**src/rtl/fp_pkg.sv**
```systemverilog
// Shared single-precision constants, FSM encoding and small result builders
// used by the divider and its operand classifier.
package fp_pkg;

  localparam int FP_EXP_W = 8;
  localparam int FP_MAN_W = 23;
  localparam int FP_BIAS  = 127;
  localparam int DIV_ITER = 26;

  localparam logic [31:0] QNAN = 32'h7FC00000;

  typedef enum logic [1:0] {
    S_IDLE,
    S_CALC,
    S_ROUND,
    S_DONE
  } state_e;

  function automatic logic [31:0] fp_inf(input logic sign);
    return {sign, {FP_EXP_W{1'b1}}, {FP_MAN_W{1'b0}}};
  endfunction

  function automatic logic [31:0] fp_zero(input logic sign);
    return {sign, 31'h0};
  endfunction

endpackage

```
**src/rtl/fp_classify.sv**
```systemverilog
// Combinational zero/inf/NaN flags for one operand; denormals report as zero.
module fp_classify
  import fp_pkg::*;
(
  input  logic [30:0] mag,
  output logic        is_zero,
  output logic        is_inf,
  output logic        is_nan
);

  logic [FP_EXP_W-1:0] exp_f;
  logic [FP_MAN_W-1:0] man_f;

  assign exp_f   = mag[30:FP_MAN_W];
  assign man_f   = mag[FP_MAN_W-1:0];
  assign is_zero = (exp_f == '0);
  assign is_inf  = (exp_f == '1) && (man_f == '0);
  assign is_nan  = (exp_f == '1) && (man_f != '0);

endmodule

```
**src/rtl/float_divider.sv**
```systemverilog
// Fixed-latency IEEE-754 single-precision divider: 26-cycle restoring division,
// one normalise/round cycle, one delivery cycle; done pulses 28 edges after start.
module float_divider
  import fp_pkg::*;
(
  input  logic        clk,
  input  logic        clrn,
  input  logic        start,
  input  logic [31:0] input_a,
  input  logic [31:0] input_b,
  output logic [31:0] output_z,
  output logic        busy,
  output logic        done,
  output logic        exception
);

  state_e      state_q, state_d;
  logic [4:0]  cnt_q, cnt_d;
  logic [31:0] a_q, a_d, b_q, b_d;
  logic [25:0] rem_q, rem_d, quo_q, quo_d;
  logic [31:0] res_q, res_d, z_q, z_d;
  logic        res_exc_q, res_exc_d, exc_q, exc_d;
  logic        busy_q, busy_d, done_q, done_d;

  logic zero_a, inf_a, nan_a, zero_b, inf_b, nan_b;

  fp_classify u_class_a (.mag(a_q[30:0]), .is_zero(zero_a), .is_inf(inf_a), .is_nan(nan_a));
  fp_classify u_class_b (.mag(b_q[30:0]), .is_zero(zero_b), .is_inf(inf_b), .is_nan(nan_b));

  logic [25:0] mb_ext;
  logic        rem_ge;

  assign mb_ext = {2'b00, 1'b1, b_q[FP_MAN_W-1:0]};
  assign rem_ge = (rem_q >= mb_ext);

  logic               sign;
  logic signed [9:0]  exp_s, exp_n, exp_f;
  logic [22:0]        mant;
  logic [23:0]        mant_r;
  logic               guard, sticky, round_up;
  logic [31:0]        calc_z;
  logic               calc_exc;

  // Normalise, round-to-nearest-even, range check, then special-case override.
  always_comb begin
    sign  = a_q[31] ^ b_q[31];
    exp_s = 10'({2'b00, a_q[30:23]}) - 10'({2'b00, b_q[30:23]}) + 10'(FP_BIAS);
    if (quo_q[25]) begin
      mant   = quo_q[24:2];
      guard  = quo_q[1];
      sticky = quo_q[0] | (|rem_q);
      exp_n  = exp_s;
    end else begin
      mant   = quo_q[23:1];
      guard  = quo_q[0];
      sticky = |rem_q;
      exp_n  = exp_s - 10'sd1;
    end
    round_up = guard & (sticky | mant[0]);
    mant_r   = {1'b0, mant} + {23'b0, round_up};
    exp_f    = exp_n + $signed({9'b0, mant_r[23]});

    calc_exc = 1'b0;
    if (exp_f >= 10'sd255)     calc_z = fp_inf(sign);
    else if (exp_f <= 10'sd0)  calc_z = fp_zero(sign);
    else                       calc_z = {sign, exp_f[7:0], mant_r[22:0]};

    if (nan_a || nan_b) begin
      calc_z = QNAN;
    end else if ((zero_a && zero_b) || (inf_a && inf_b)) begin
      calc_z   = QNAN;
      calc_exc = 1'b1;
    end else if (zero_b && !inf_a) begin
      calc_z   = fp_inf(sign);
      calc_exc = 1'b1;
    end else if (inf_a) begin
      calc_z = fp_inf(sign);
    end else if (inf_b || zero_a) begin
      calc_z = fp_zero(sign);
    end
  end

  always_comb begin
    // NOTE: every variable gets a default first so no path can infer a latch.
    state_d   = state_q;
    cnt_d     = cnt_q;
    a_d       = a_q;
    b_d       = b_q;
    rem_d     = rem_q;
    quo_d     = quo_q;
    res_d     = res_q;
    res_exc_d = res_exc_q;
    z_d       = z_q;
    exc_d     = exc_q;
    busy_d    = busy_q;
    done_d    = 1'b0;
    unique case (state_q)
      S_IDLE: begin
        if (start) begin
          a_d     = input_a;
          b_d     = input_b;
          rem_d   = {2'b00, 1'b1, input_a[FP_MAN_W-1:0]};
          quo_d   = '0;
          cnt_d   = '0;
          busy_d  = 1'b1;
          state_d = S_CALC;
        end
      end
      S_CALC: begin
        quo_d = {quo_q[24:0], rem_ge};
        rem_d = (rem_ge ? (rem_q - mb_ext) : rem_q) << 1;
        cnt_d = cnt_q + 5'd1;
        if (cnt_q == 5'(DIV_ITER - 1)) begin
          cnt_d   = '0;
          state_d = S_ROUND;
        end
      end
      S_ROUND: begin
        res_d     = calc_z;
        res_exc_d = calc_exc;
        state_d   = S_DONE;
      end
      S_DONE: begin
        z_d     = res_q;
        exc_d   = res_exc_q;
        busy_d  = 1'b0;
        done_d  = 1'b1;
        state_d = S_IDLE;
      end
      default: state_d = S_IDLE;
    endcase
  end

  // NOTE: state updates use non-blocking assignments so all flops sample together;
  // datapath registers are reset too, keeping outputs defined after an abort.
  always_ff @(posedge clk or negedge clrn) begin
    if (!clrn) begin
      state_q   <= S_IDLE;
      cnt_q     <= '0;
      a_q       <= '0;
      b_q       <= '0;
      rem_q     <= '0;
      quo_q     <= '0;
      res_q     <= '0;
      res_exc_q <= 1'b0;
      z_q       <= '0;
      exc_q     <= 1'b0;
      busy_q    <= 1'b0;
      done_q    <= 1'b0;
    end else begin
      state_q   <= state_d;
      cnt_q     <= cnt_d;
      a_q       <= a_d;
      b_q       <= b_d;
      rem_q     <= rem_d;
      quo_q     <= quo_d;
      res_q     <= res_d;
      res_exc_q <= res_exc_d;
      z_q       <= z_d;
      exc_q     <= exc_d;
      busy_q    <= busy_d;
      done_q    <= done_d;
    end
  end

  assign output_z  = z_q;
  assign exception = exc_q;
  assign busy      = busy_q;
  assign done      = done_q;

endmodule

```
**config.mk**
```make
export PLATFORM = ihp-sg13g2
export DESIGN_NAME = float_divider
export DESIGN_NICKNAME = d
export VERILOG_FILES = /design/src/rtl/fp_pkg.sv /design/src/rtl/fp_classify.sv /design/src/rtl/float_divider.sv
export SDC_FILE = /design/constraint.sdc
export NUM_CORES = 1
export LEC_CHECK = 0
export BUFFER_PORTS_ARGS = -buffer_cell sg13g2_buf_2
export CORE_ASPECT_RATIO = 0.8
export CORE_MARGIN = 20
export CORE_UTILIZATION = 50
export CTS_CLUSTER_DIAMETER = 120
export DETAILED_ROUTE_END_ITERATION = 10
export PLACE_DENSITY = 0.75
export SLEW_MARGIN = 30
export SYNTH_ARGS = -nofsm -noshare
export SYNTH_HDL_FRONTEND = slang
export SYNTH_SLANG_ARGS = --single-unit
```
**constraint.sdc**
```tcl
create_clock -name clk -period 3 [get_ports clk]
set_input_delay 0.15 -clock clk [delete_from_list [all_inputs] [get_ports clk]]
set_output_delay 0.15 -clock clk [all_outputs]
set_load 0.03 [all_outputs]
```
==> out/metrics.csv, run 1 <==
stage,metric,value,unit
timing,final hold viol count,0,
timing,final setup fails,0,
timing,Achievable Freq,361,MHz
cts,clk buf depth,3,
drt,DR vias/cell,6.38,
power_and_ir_drop,Max VDD drop,14100,uV
drt,detailed-route wire length,37.1,mm
cells_and_area,Inserted Diodes,0,
critical_path,crit path DAT,3000,ps
drt,starting DRC count in detailed routing,524,
cts,Root Driver,buf_8,
cts,clock latency on the worst-skew pair,370,ps
drt,Metal2 wire length,19.3,mm
cts,TritonCTS Sinks,191,
logic_synthesis,xor/xnor cell area share of the yosys netlist,7.36,%
grt,total track usage,8.44,%
grt,first-pass GRT wire length,58.2,mm
floorplan,Initial Utilization,51.1,%
logic_synthesis,synthesized area,0.0197,mm2
timing,Final min period,2770,ps
placement,detailed placement HPWL,27.4,mm
hold_path,hold crit path type,in2async,
power_and_ir_drop,power per cell area,563,mW/mm2
power_and_ir_drop,Tot Pwr,12.9,mW
logic_synthesis,post-synthesis sequential area ratio,47.4,%
grt,largest net degree at the start of global routing,17,
cells_and_area,Layout Nets,1469,
floorplan,Core Region,0.0386,mm2
logic_synthesis,Syn Inst Count,1196,
floorplan,n_taps,0,
cells_and_area,share of cells above drive strength 1,12.1,%
timing,max-fanout violation count,1,
timing,Slew @ Worst Pin,419,ps
timing,Slew Limit Fails,0,
run_status,failing checks,fanout limit,
placement,Post-Place Cells,1283,
logic_synthesis,Synth Flop Type,dfrbpq_1,
logic_synthesis,Cell variety after synth,36,
floorplan,I/O Pins,102,
logic_synthesis,Ys Warns,1,
drt,via count,8940,
drt,"antenna viol nets, final",0,
logic_synthesis,largest area contributor in the netlist,dfrbpq_1,
drt,Routed wire per std cell,26.5,um
placement,IO buf count,101,
floorplan,Chip Height,218,um
logic_synthesis,post-synthesis mux area share,8.37,%
drt,Metal4 wire len,1.17,mm
logic_synthesis,main combinational cell family by area after synthesis,simple AND/OR/NAND/NOR gates,
timing,max_slew headroom,83.3,%
power_and_ir_drop,Pleak,1140,nW
logic_synthesis,Synth top area share,47.4,%
logic_synthesis,Synth area leaders,"dfrbpq_1, mux2_1, nand2_1",
cells_and_area,Layout Cells excl Fill,1401,
floorplan,die width,262,um
critical_path,critical path type,reg2reg,
logic_synthesis,Post-Syn Area per Cell,16.5,um2
cells_and_area,Layout area overhead,16.3,%
cts,CTS Buf Count,49,
logic_synthesis,complex-gate fraction of the synthesized area,12.4,%
cells_and_area,Fillers,1960,
timing,Setup Skew,9.29,ps
drt,residual DRC count,0,
placement,Place WS,265,ps
timing,slack of the critical path,228,ps
cts,H-tree depth,5,
job,Max Cap Viol,0,
critical_path,element type at the critical path end,register,
critical_path,crit path max fanout,8,
run_status,status,finished with violations,
cts,clock slew at reported path FFs,30,ps
logic_synthesis,post-synthesis simple-gate area fraction,17.4,%
floorplan,Die Area,0.0570,mm2
grt,initial antenna violation count,0,
placement,gpl congestion,0.505,
critical_path,CP startpoint kind,register,
drt,first-pass iteration count of the detailed router,5,
cts,CTS tree,done,
grt,vias in the first global route,8976,
timing,Final Cycle Share,92.4,%
logic_synthesis,Mapped Nets,1263,
floorplan,row cnt,46,
critical_path,Worst EP required,3230,ps
drt,Metal3 wire length,16.6,mm
logic_synthesis,register bit total from synthesis,191,
grt,total gr overflow,0,
==> per-stage QoR <==
step	instance area (um2)	util (%)	setup TNS, ps	hold WS, ps
2_1_floorplan	19700	-	0	246
3_3_place_gp	20300	52.7	0	271
3_5_place_dp	20300	52.7	0	276
4_1_cts	22900	59.4	0	31.9
5_1_grt	22900	59.5	-10.9	23.0
6_report	22900	59.5	0	27.1
==> logic make-up after synthesis <==
logic type,after synthesis
compound gates,242
xor+xnor,100
buf+inv,180
flops,191
mux,91
simple gates,392
==> final cells by class <==
| class | instances | area, um2 | share of cell area, % |
|---|---|---|---|
| clock buffer | 49 | 1500 | 6.56 |
| clock inverter | 1 | 5.44 | 0.0237 |
| inverter | 72 | 392 | 1.71 |
| multi-input combinational | 825 | 8980 | 39.2 |
| sequential | 191 | 9360 | 40.8 |
| timing repair buffer | 263 | 2690 | 11.8 |
==> synth_stat cells (3+ instances only) <==
cell type,count
o21ai_1,99
buf_4,3
nor4_1,27
a21o_1,17
nor3_2,3
and3_1,4
a22oi_1,56
nand4_1,16
buf_2,12
nor2b_1,26
nand2b_1,39
mux2_1,91
nand2_1,127
and4_1,3
or2_1,5
buf_1,84
xnor2_1,60
nand2_2,3
or3_1,3
a21oi_1,53
a221oi_1,15
inv_1,72
nand3_1,30
xor2_1,40
nor3_1,16
nand3b_1,6
dfrbpq_1,191
nor2_1,59
and2_1,19
buf_8,8
==> path summary, 6_finish.rpt <==
kind                         startpoint            to  slack (ps)  cells past startpoint
min                                clrn   output_z[7]          30                      1
max reg2reg                     a_q[23]      res_q[6]         230                     14
max in group asynchronous          clrn        a_q[8]        2010                      5
min reg2reg                output_z[24]  output_z[24]         280                      2
max                             a_q[23]      res_q[6]         230                     14
min in group clk           output_z[24]  output_z[24]         280                      2
==> registers in the layout, indices dropped and copies added, names as in the netlist <==
signal	count
exception	1
done	1
cnt_q	5
state_q	2
rem_q	26
busy	1
output_z	32
res_exc_q	1
a_q	32
res_q	32
quo_q	26
b_q	32
==> what timing repair did <==
action                     CTS  global route
setup buffers                0             3
hold endpoints to repair    79             0
gates resized for setup      0             0
hold buffers                65             0
setup endpoints to repair    0             1
==> worst max-delay path, cell delays in order (launching register included) <==
cell and delay, ps:
dfrbpq_1 240, nand2b_2 160, a221oi_1 340, buf_1 170
o21ai_1 100, nand4_1 120, nand2_2 80, a221oi_1 190
nand3_1 220, and2_1 190, a221oi_1 240, nand2_2 100
nand2b_2 170, buf_1 180, o21ai_1 130
==> power by group <==
| part | internal, mW | switching (mW) |
|---|---|---|
| clock network | 1.58 | 0.792 |
| logic | 2.19 | 2.52 |
| registers | 5.07 | 0.749 |
==> placed cells by master (no fill, tap or decap), drive strengths merged <==
cell type / netlist / routed
a21o: 17 / 17
a21oi: 55 / 55
a221oi: 15 / 15
a22oi: 56 / 56
and2: 19 / 19
and3: 4 / 4
and4: 3 / 3
buf: 108 / 247
dfrbpq: 191 / 191
dlygate4sd3: 0 / 65
inv: 72 / 73
mux2: 91 / 91
nand2: 130 / 130
nand2b: 41 / 41
nand3: 30 / 30
nand3b: 6 / 6
nand4: 16 / 16
nor2: 59 / 59
nor2b: 28 / 28
nor3: 19 / 19
nor4: 28 / 28
o21ai: 99 / 99
or2: 5 / 5
or3: 3 / 3
or4: 1 / 1
xnor2: 60 / 60
xor2: 40 / 40
==> routing by layer <==
metal | vias to the layer above | track usage [%] | share of wire (%)
Metal3 | 220 | 13.7 | 45
Metal5 | - | 0 | 0.024
Metal4 | 2 | 0 | 3.2
Metal1 | 4625 | - | -
Metal2 | 4093 | 20.8 | 52
Power figures use the tool's default switching activity.
==> run 2, diff against run 1 <==
--- a/config.mk
+++ b/config.mk
@@ -11,6 +11,7 @@
 export CORE_UTILIZATION = 50
 export CTS_CLUSTER_DIAMETER = 120
 export DETAILED_ROUTE_END_ITERATION = 10
+export MAX_ROUTING_LAYER = Metal4
 export PLACE_DENSITY = 0.75
 export SLEW_MARGIN = 30
 export SYNTH_ARGS = -nofsm -noshare
==> run 2 against run 1 <==
Critical path depth unchanged. Flip-flop and latch count stayed put. Routed wire length grew 0.12%. Via count shrank 0.18%. Count of clock-buffer cells in the layout did not move. First-iteration DRC count decreased by 9.0%. Highest routed layer is now Metal4. The run still ends with fanout limit unresolved. Utilization did not move. Critical endpoint unchanged. Sequential power about the same. Global-route usage grew 3.3 points. Power unchanged.
==> out/metrics.csv, run 2 (synthesized netlist as in run 1, its figures left out) <==
stage,metric,value,unit,change
critical_path,element type at the critical path end,register,,
critical_path,most numerous cell on the critical path,a221oi_1,,
cells_and_area,Inserted Diodes,0,,unchanged
cells_and_area,"commonest non-fill, non-tap cell in the layout",dfrbpq_1,,
timing,Final Cycle Share,92.0,%,-0.40 points
cts,CTS Buf Count,49,,unchanged
cts,post-CTS resize count,0,,unchanged
cts,clock latency on the worst-skew pair,380,ps,about the same
run_status,status,finished with violations,,
floorplan,Die Area,0.0570,mm2,unchanged
cells_and_area,share of cells above drive strength 1,12.1,%,unchanged
cts,Root Driver,buf_8,,
cts,CTS tree,done,,
hold_path,hold crit path type,in2async,,
timing,final hold viol count,0,,unchanged
grt,first-pass GRT wire length,58.4,mm,+0.38%
timing,Setup Skew,9.27,ps,-0.0206 ps
drt,"antenna viol nets, final",0,,unchanged
job,Max Cap Viol,0,,unchanged
critical_path,slowest cell delay on critical path,360,ps,+20 ps
floorplan,Initial Utilization,51.1,%,unchanged
placement,gpl congestion,0.624,,+24%
power_and_ir_drop,Max VDD drop,14100,uV,about the same
critical_path,crit path cell chain,"nand2b_1, a221oi_1, buf_1, o21ai_1, nand4_1, nand2_2, a221oi_1, nand3_1, and2_1, a221oi_1, nand2_2, nand2b_2, buf_1, o21ai_1",,
grt,total track usage,11.7,%,+3.3 points
floorplan,I/O Pins,102,,unchanged
power_and_ir_drop,power per cell area,563,mW/mm2,unchanged
drt,residual DRC count,0,,unchanged
placement,Place WS,265,ps,unchanged
critical_path,critical path type,reg2reg,,
cells_and_area,Layout area overhead,16.3,%,unchanged
grt,vias in the first global route,9007,,+0.35%
placement,detailed placement HPWL,27.4,mm,unchanged
floorplan,die width,262,um,unchanged
timing,slack of the critical path,240,ps,+11.9 ps
drt,first-pass iteration count of the detailed router,5,,unchanged
timing,Slew @ Worst Pin,441,ps,+22.3 ps
drt,Routed wire per std cell,26.5,um,+0.12%
critical_path,CP startpoint kind,register,,
critical_path,Worst EP required,3230,ps,about the same
timing,Sum Neg Setup Slack,0,ps,unchanged
cts,H-tree depth,5,,unchanged
timing,final setup fails,0,,unchanged
drt,DR vias/cell,6.37,,-0.18%
timing,Slew Limit Fails,0,,unchanged
floorplan,Core Region,0.0386,mm2,unchanged
placement,IO buf count,101,,unchanged
cells_and_area,Layout Nets,1469,,unchanged
grt,largest net degree at the start of global routing,17,,unchanged
timing,Final min period,2760,ps,-11.9 ps
timing,Achievable Freq,362,MHz,+0.43%
grt,total gr overflow,0,,unchanged
timing,max-fanout violation count,1,,unchanged
drt,starting DRC count in detailed routing,477,,-9.0%
floorplan,n_taps,0,,unchanged
run_status,failing checks,fanout limit,,
cts,clock slew at reported path FFs,30,ps,about the same
critical_path,Critical-path top delay cell,a221oi_1,,
cts,clk buf depth,3,,unchanged
power_and_ir_drop,Pleak,1140,nW,unchanged
critical_path,crit path DAT,2990,ps,about the same
critical_path,crit path max fanout,8,,unchanged
drt,via count,8924,,-0.18%
drt,detailed-route wire length,37.1,mm,+0.12%
cells_and_area,"commonest cells after routing, fill and taps aside","dfrbpq_1, nand2_1, buf_2, o21ai_1, mux2_1",,
floorplan,row cnt,46,,unchanged
grt,initial antenna violation count,0,,unchanged
floorplan,Chip Height,218,um,unchanged
cts,TritonCTS Sinks,191,,unchanged
timing,max_slew headroom,82.4,%,-0.89 points
[run 2: cell counts in the layout (fill, tap and decap cells not counted)]
Identical to the previous run, type by type.
[run 2: what timing repair did]
item,4_1_cts,5_1_grt
setup endpoints to repair,0,1
hold buffers,65,0
setup buffers,0,3
endpoints found under the hold margin,79,0
[run 2: area by class of cell]
class | instances | area, um2
clock buffer | 49 | 1500
inverter | 72 | 392
timing repair buffer | 263 | 2690
sequential | 191 | 9360
multi-input combinational | 825 | 8980
clock inverter | 1 | 5.44
fill | 1960 | 15600
[run 2: final timing paths]
kind,depth (start not counted),start,slack [ps],to
min,1,clrn,40,output_z[7]
max reg2reg,14,b_q[24],240,res_q[6]
min reg2reg,2,output_z[24],280,output_z[24]
min in group clk,2,output_z[24],280,output_z[24]
max,14,b_q[24],240,res_q[6]
max in group asynchronous,5,clrn,1990,b_q[25]
[run 2: through the flow]
stage	util [%]	hold slack (ps)	total power [mW]	cell area [um2]	std cells
after floorplan	-	246	9.51	19700	1196
after global placement	52.7	271	10.3	20300	1283
after detailed placement	52.7	276	10.4	20300	1283
after CTS	59.4	31.9	12.9	22900	1398
after global routing	59.5	22.2	13.6	22900	1401
final	59.5	37.2	12.9	22900	1401
[run 2: routing by layer]
metal	wire [um]	global-route usage, %	up-vias
Metal1	-	-	4624
Metal2	19200	20.9	4053
Metal3	16600	13.7	247
Metal4	1350	0	0
Metal5	0	-	-
[run 2: worst max-delay path: cells and delay by family, from the launching register on]
family                 cells  cell delay [ps]
AO/OA/AOI/OAI              5             1020
buffers and inverters      2              350
flip-flops                 1              260
AND/OR/NAND/NOR            7             1000
[run 2: power breakdown]
part | internal (mW) | switching, mW
registers | 5.07 | 0.749
logic | 2.19 | 2.51
clock network | 1.58 | 0.797
total | 8.84 | 4.06
